<file path="src/rtl/tnoc_axi_read_outstanding_limiter.sv">
// rtl/tnoc_axi_read_outstanding_limiter.sv - AXI read outstanding-burst limiter with R beat buffer
module tnoc_axi_read_outstanding_limiter #(
    parameter int ID_WIDTH        = 8,
    parameter int ADDR_WIDTH      = 64,
    parameter int DATA_WIDTH      = 256,
    parameter int MAX_OUTSTANDING = 4,
    parameter int R_FIFO_DEPTH    = 8
) (
    input  logic                                   i_clk,
    input  logic                                   i_rst,
    input  logic                                   s_arvalid,
    output logic                                   s_arready,
    input  logic [ID_WIDTH-1:0]                    s_arid,
    input  logic [ADDR_WIDTH-1:0]                  s_araddr,
    input  logic [7:0]                             s_arlen,
    input  logic [2:0]                             s_arsize,
    input  logic [1:0]                             s_arburst,
    output logic                                   m_arvalid,
    input  logic                                   m_arready,
    output logic [ID_WIDTH-1:0]                    m_arid,
    output logic [ADDR_WIDTH-1:0]                  m_araddr,
    output logic [7:0]                             m_arlen,
    output logic [2:0]                             m_arsize,
    output logic [1:0]                             m_arburst,
    input  logic                                   m_rvalid,
    output logic                                   m_rready,
    input  logic [ID_WIDTH-1:0]                    m_rid,
    input  logic [DATA_WIDTH-1:0]                  m_rdata,
    input  logic [1:0]                             m_rresp,
    input  logic                                   m_rlast,
    output logic                                   s_rvalid,
    input  logic                                   s_rready,
    output logic [ID_WIDTH-1:0]                    s_rid,
    output logic [DATA_WIDTH-1:0]                  s_rdata,
    output logic [1:0]                             s_rresp,
    output logic                                   s_rlast,
    output logic [$clog2(MAX_OUTSTANDING+1)-1:0]   o_outstanding,
    output logic                                   o_busy
);

    localparam int CW = $clog2(MAX_OUTSTANDING + 1);
    localparam int PW = $clog2(R_FIFO_DEPTH);
    localparam int EW = ID_WIDTH + DATA_WIDTH + 3;

    logic [CW-1:0] count;
    logic          limit;
    logic          inc;
    logic          dec;

    logic [PW-1:0] wr_ptr;
    logic [PW-1:0] rd_ptr;
    logic [PW:0]   occ;
    logic          full;
    logic          empty;
    logic          push;
    logic          pop;
    logic [EW-1:0] mem [R_FIFO_DEPTH];
    logic [EW-1:0] head;

    // AR gating: the limit only rises on an AR handshake, so a raised m_arvalid is never withdrawn
    assign limit     = (count == CW'(MAX_OUTSTANDING));
    assign m_arvalid = s_arvalid & ~limit;
    assign s_arready = m_arready & ~limit;
    assign m_arid    = s_arid;
    assign m_araddr  = s_araddr;
    assign m_arlen   = s_arlen;
    assign m_arsize  = s_arsize;
    assign m_arburst = s_arburst;

    // Credits return when RLAST leaves upstream, so beats still buffered keep their credit
    assign inc = m_arvalid & m_arready;
    assign dec = s_rvalid & s_rready & s_rlast;

    // Outstanding burst counter, saturating at zero on a stray RLAST
    always_ff @(posedge i_clk) begin
        if (i_rst) begin
            count <= '0;
        end else if (inc && !dec) begin
            count <= count + CW'(1);
        end else if (dec && !inc && (count != '0)) begin
            count <= count - CW'(1);
        end
    end

    assign full     = (occ == (PW+1)'(R_FIFO_DEPTH));
    assign empty    = (occ == '0);
    assign m_rready = ~full;
    assign s_rvalid = ~empty;
    assign push     = m_rvalid & m_rready;
    assign pop      = s_rvalid & s_rready;

    // Beat storage; contents need no reset since occupancy gates visibility
    always_ff @(posedge i_clk) begin
        if (push) begin
            mem[wr_ptr] <= {m_rid, m_rdata, m_rresp, m_rlast};
        end
    end

    // FIFO pointers and occupancy; reset discards every buffered beat
    always_ff @(posedge i_clk) begin
        if (i_rst) begin
            wr_ptr <= '0;
            rd_ptr <= '0;
            occ    <= '0;
        end else begin
            if (push) begin
                wr_ptr <= wr_ptr + PW'(1);
            end
            if (pop) begin
                rd_ptr <= rd_ptr + PW'(1);
            end
            if (push && !pop) begin
                occ <= occ + (PW+1)'(1);
            end else if (pop && !push) begin
                occ <= occ - (PW+1)'(1);
            end
        end
    end

    assign head = mem[rd_ptr];
    assign {s_rid, s_rdata, s_rresp, s_rlast} = head;

    assign o_outstanding = count;
    assign o_busy        = (count != '0) | ~empty;

    a_no_underflow: assert property (@(posedge i_clk) disable iff (i_rst) !(dec && !inc && (count == '0)));
    a_no_overissue: assert property (@(posedge i_clk) disable iff (i_rst) !(inc && limit));

endmodule

</file>
<file path="config.mk">
export PLATFORM = ihp-sg13g2
export DESIGN_NAME = tnoc_axi_read_outstanding_limiter
export DESIGN_NICKNAME = d
export VERILOG_FILES = /design/src/rtl/tnoc_axi_read_outstanding_limiter.sv
export SDC_FILE = /design/constraint.sdc
export NUM_CORES = 2
export LEC_CHECK = 0
export ABC_AREA = 1
export BUFFER_PORTS_ARGS = -buffer_cell sg13g2_buf_2
export CELL_PAD_IN_SITES_DETAIL_PLACEMENT = 2
export CELL_PAD_IN_SITES_GLOBAL_PLACEMENT = 2
export CORE_MARGIN = 22
export CORE_UTILIZATION = 37
export DETAILED_ROUTE_END_ITERATION = 16
export GPL_TIMING_DRIVEN = 0
export PLACE_DENSITY_LB_ADDON = 0.1
export SYNTH_ARGS = -nofsm -noshare
export SYNTH_HDL_FRONTEND = slang
export SYNTH_SLANG_ARGS = --single-unit
</file>
<file path="constraint.sdc">
create_clock -name i_clk -period 1.35 [get_ports i_clk]
set_input_delay 0.135 -clock i_clk [delete_from_list [all_inputs] [get_ports i_clk]]
set_output_delay 0.135 -clock i_clk [all_outputs]
set_load 0.005 [all_outputs]
</file>
### After elaboration in Yosys (flattened, before gate mapping)

Memories as Yosys holds them, arrays and structs flattened. A register that Yosys moved wholly into a read port is not among the register bits.
Index checks and enable logic that the tools add are counted.

| word-level totals | value |
|---|---|
| flip-flop bits (word level) | 13 |
| bits in writable memories | 2136 |
| input port bits | 358 |
| output and inout port bits | 360 |
| memories kept | 1 |

Memory list:

| memory | words | bits a word | read ports | clocked after Yosys merged registers in | wr ports | RTL line | RTL |
|---|---|---|---|---|---|---|---|
| mem | 8 | 267 | 1 | 1 | 1 | 57 | `logic [EW-1:0] mem [R_FIFO_DEPTH];` |

| cells by class | value |
|---|---|
| $add $sub $neg | 6 |
| equal/unequal tests | 2 |
| mux-type cells | 8 |
| bitwise logic cells | 10 |
| reduce and logical (&&, ||, !) cells | 13 |

Operators with widths:

| kind | count |
|---|---|
| $mux W3 | 4 |
| $add A3 B1 Y3 const B | 3 |
| $mux W4 | 2 |
| $and A1 B1 Y1 | 6 |
| $logic_and A1 B1 Y1 | 5 |
| $add A4 B1 Y4 const B | 1 |
| $eq A4 B4 Y1 const B | 1 |
| $logic_not A1 Y1 | 4 |
| $logic_not A4 Y1 | 1 |
| $reduce_bool A2 Y1 | 2 |
| $sub A4 B1 Y4 const B | 1 |
| $eq A3 B3 Y1 const B | 1 |
| $not A1 Y1 | 3 |
| $reduce_bool A3 Y1 | 1 |
| $sub A3 B1 Y3 const B | 1 |
| $mux W1 | 2 |
| $or A1 B1 Y1 | 1 |

### Longest topological paths before layout

| logic depth | value |
|---|---|
| depth after elaboration | 9 |
| gate-level depth with buffers | 15 |
| depth with buffers taken out | 13 |

### Worst setup path after synthesis

OpenSTA, ideal clock, no wires.

| timing | value |
|---|---|
| kind | reg-to-reg |
| from | register occ[0] |
| to | memory mem[3][216] in the netlist's numbering |
| library setup time | 127 ps |
| arrival time | 1164 ps |
| required time | 1223 ps |
| setup slack | 59 ps |
| stages on the path, launching flop included | 16 |
| path buffers | 5 |
| period minus slack after synthesis | 1291 ps |
| cell sequence | dfrbpq_1 buf_8 nor2_2 inv_4 nor2_2 nand2_2 nand2_2 nor2_2 inv_4 nor2_2 nand2_2 buf_8 buf_16 buf_16 buf_16 o21ai_1 |

| on the way | value |
|---|---|
| longest elaborated chain between the ends | 5 |

RTL lines:

| what | RTL line | RTL |
|---|---|---|
| from (decl) | 52 | `logic [PW:0] occ;` |
| from (signal assigned) | 113 | `occ <= occ + (PW+1)'(1);` |
| from (signal assigned) | 115 | `occ <= occ - (PW+1)'(1);` |
| $eq A4 B4 Y1 | 85 | `assign full = (occ == (PW+1)'(R_FIFO_DEPTH));` |
| $not A1 Y1 | 87 | `assign m_rready = ~full;` |
| named net m_rready | 26 | `output logic m_rready,` |
| $and A1 B1 Y1 | 89 | `assign push = m_rvalid & m_rready;` |
| $mux W1 | 94 | `if (push) begin` |
| $mux W1 (not written as such) | 95 | `mem[wr_ptr] <= {m_rid, m_rdata, m_rresp, m_rlast};` |
| to (decl) | 57 |  |

The timed path passes the listed nets, and every way through them passes these cells.

### Worst setup path in the final report

| timing | value |
|---|---|
| from | register occ[0] |
| to | memory mem[0][201] in the netlist's numbering |

| on the way | value |
|---|---|
| longest elaborated chain between the ends | 5 |

RTL lines:

| what | RTL line |
|---|---|
| $eq A4 B4 Y1 | 85 |
| $not A1 Y1 | 87 |
| $and A1 B1 Y1 | 89 |
| $mux W1 | 94 |
| $mux W1 (not written as such) | 95 |

Every way passes these cells.

==> metrics.log <==
INFO  metric tap_cells = 0
INFO  metric crit_path_max_fanout = 8
INFO  metric largest_cells_by_area_after_synthesis = sg13g2_dfrbpq_1, sg13g2_o21ai_1, sg13g2_nand2_1, sg13g2_a21oi_1, sg13g2_nor2_1
INFO  metric synth_top_area_cell = sg13g2_dfrbpq_1
INFO  metric grt_overflow = 0
INFO  metric post_detailed_route_via_to_cell_ratio = 5.85
INFO  metric route.detailed.drc = 0
INFO  metric grt_antenna_before_repair = 13
INFO  metric dieArea = 568,000 um^2
INFO  metric post_synth_inst_count = 11,265
INFO  metric area_growth = 32.8%
INFO  metric synth_flop_type = sg13g2_dfrbpq_1
INFO  metric rsz0062_at_grt = yes
INFO  metric cts_tree = done
INFO  metric worst_setup_path_start_kind = register
INFO  metric power.density = 846 nW/um^2
INFO  metric worst-r2r-setup-slack = -740 ps
INFO  metric synth.yosys.warnings = 1
INFO  metric final.period_utilization = 1.54
INFO  metric core = 501,000 um^2
INFO  metric dpl.hpwl = 469,000 um
INFO  metric synthesis.area_per_instance = 16.5 um^2
INFO  metric r2r_start = occ[0]
INFO  metric outcome = finished, violations left
INFO  metric cts_num_sinks = 2,152
INFO  metric cts_inserted_buffers = 350
INFO  metric setup_viol_count_final = 2,418
INFO  metric post-synth-top-count-cell = sg13g2_o21ai_1
INFO  metric groute.usage.overall = 0.132
INFO  metric critical_path_required = 1690 ps
INFO  metric route.vias.total = 91,323
INFO  metric fin_tns_setup = -1,073,300 ps
INFO  metric floorplan.initialDensity = 0.372
INFO  metric grt_max_degree = 17
INFO  metric antenna_cells = 0
INFO  metric critical_path_arrival = 2420 ps
INFO  metric hold_viol_final = 0
INFO  metric drv_fanout = 1
INFO  metric finalClockSkew = 11.5 ps
INFO  metric routabilityCongestion = 0.518
INFO  metric violations = max-fanout violations, negative setup slack
INFO  metric ff_latch_area = 105,000 um^2
INFO  metric multiInputGateArea = 64,000 um^2
INFO  metric fin_util = 0.493
INFO  metric synth.cell_area = 186,000 um^2
INFO  metric max-vdd-ir-drop = 29,600 uV
INFO  metric max_cap_viol_count = 0
INFO  metric fp-row-count = 187
INFO  metric whs_endpoint = occ[3]
INFO  metric drc_marker_count_from_the_first_detailed_route_iteration = 4,547
INFO  metric total_power_of_the_final_layout = 209 mW
INFO  metric final.hold.worst_slack = 185 ps
INFO  metric clk-insertion-delay-late = 480 ps
INFO  metric timing.hold.worst.class = in -> reg
INFO  metric yosys.area.top_type_share = 0.566
INFO  metric timing.final.crit_period = 2090 ps
INFO  metric route.antenna.remaining_nets = 0
INFO  metric synth_unique_cells = 26
INFO  metric cts-htree-levels = 6
INFO  metric fp.dieH = 754 um
INFO  metric ios = 718
INFO  metric r2r.worst_path.cells = 15
INFO  metric yosys-top-cells-count = sg13g2_o21ai_1, sg13g2_dfrbpq_1, sg13g2_nand2_1
INFO  metric drt-wirelength-per-cell = 39.0 um
INFO  metric nFillCells = 31,163
INFO  metric leakage = 17,400 nW
INFO  metric worst_slew_margin_rel = 0.808
INFO  metric global_route_wire_length_before_repair = 854,000 um
INFO  metric first_global_vias = 97,830
INFO  metric holdPathStages = 6
INFO  metric cts_buffer_depth = 4
INFO  metric critical_path_class = reg -> reg
INFO  metric finish.net_count = 15,944
INFO  metric tightestPinTransition = 482 ps
INFO  metric post_route_cells_drive_above_1_share = 0.151
INFO  metric post_placement_worst_setup_slack = -1600 ps
INFO  metric rr_endpoint = mem[0][201]
INFO  metric drt-total-wl = 610,000 um
INFO  metric maxClockFrequency = 0.479 GHz
INFO  metric io_buffer_count = 631
INFO  metric cts.reportedPaths.clkPinSlew = 30 ps
INFO  metric slew_violations = 0
INFO  metric drt_pass1_iterations = 5
INFO  metric root_buffer = sg13g2_buf_16
INFO  metric die_x_extent = 754 um
INFO  metric yosysSeqAreaShare = 0.566
INFO  metric crit_path_end_kind = register
INFO  metric hold_start = s_rready
INFO  metric setup_ws = -736 ps
INFO  metric yosys_register_bits = 2,152
-- sequential cells by signal, indices dropped and copies added, names as in the netlist, named ones only --
| register | cells |
|---|---|
| mem | 2136 |
| rd_ptr | 3 |
| wr_ptr | 3 |
| occ | 4 |
| o_outstanding | 3 |
-- critical path, cell delays in order (launching register included) --
cell and delay [ps]:
sg13g2_dfrbpq_2 200, sg13g2_nor2_2 80, sg13g2_inv_4 30, sg13g2_nor2_2 70, sg13g2_nand2_2 100, sg13g2_nand2_2 60
sg13g2_buf_1 90, sg13g2_nor3_2 60, sg13g2_nand2_1 40, sg13g2_buf_4 180, sg13g2_buf_8 150, sg13g2_buf_4 110
sg13g2_buf_2 240, sg13g2_buf_8 150, sg13g2_buf_1 250, sg13g2_o21ai_1 110
-- what timing repair did --
action | 4_1_cts | 5_1_grt
endpoints found under the hold margin | 2113 | 0
endpoints found under the setup margin | 2424 | 2423
pin swaps | 90 | 271
hold buffers | 271 | 0
gates resized for setup | 830 | 688
setup buffers | 21 | 126
-- stage by stage --
step	instances	area, um^2
2_1_floorplan	13416	202000
3_3_place_gp	14047	208000
3_5_place_dp	14827	213000
4_1_cts	15505	240000
5_1_grt	15623	247000
6_report	15623	247000
-- area by class of cell --
cell class,instances,area share
sequential,2152,0.426
tie,2152,0.0631
inverter,826,0.0183
clock buffer,389,0.0713
buffer,987,0.0699
multi-input combinational,7290,0.259
timing repair buffer,1827,0.0927
-- logic make-up (layout without fill, tap and decap cells) --
family	after synthesis	in the layout	synth area share
AOI/OAI and AO/OA	4283	4283	0.208
and+or+nand+nor	2739	2739	0.107
DFF	2152	2152	0.566
buffers and inverters	1822	4029	0.0925
muxes	266	266	0.0259
xor gates and xnor gates	2	2	0.000156
other	1	2152	0.0000389
-- placed cells by master (no fill, tap or decap), drive strengths merged --
master       instances
o21ai             3475
buf               2932
tiehi             2152
dfrbpq            2152
nand2             1892
inv                826
nor2               815
a21oi              808
dlygate4sd3        271
mux2               266
nand3               13
nor3                11
nand2b               3
nand4                2
xnor2                2
nor2b                1
and2                 1
and3                 1
-- power by group --
part	switching (mW)	internal [mW]	total, mW
combinational	21.2	14.7	35.9
sequential	4.79	105	110
clock	21.6	41.9	63.5
total	47.6	162	209
-- worst max path at each step --
stage | from | end | slack (ps) | depth (start not counted)
2_1_floorplan | occ[0] | mem[3][216] | 60 | 15
3_3_place_gp | register | s_rdata[205] | -910 | 10
3_5_place_dp | occ[0] | mem[2][228] | -1600 | 15
4_1_cts | register | s_rid[3] | -940 | 10
5_1_grt | register | s_rdata[146] | -1020 | 11
6_report | occ[0] | mem[0][201] | -740 | 15
-- routing by layer --
| metal | global-route usage | wire length, um |
|---|---|---|
| Metal2 | 0.324 | 332000 |
| Metal3 | 0.212 | 266000 |
| Metal4 | 0.00312 | 10300 |
| Metal5 | 0.000860 | 766 |
Power figures use the tool's default switching activity.
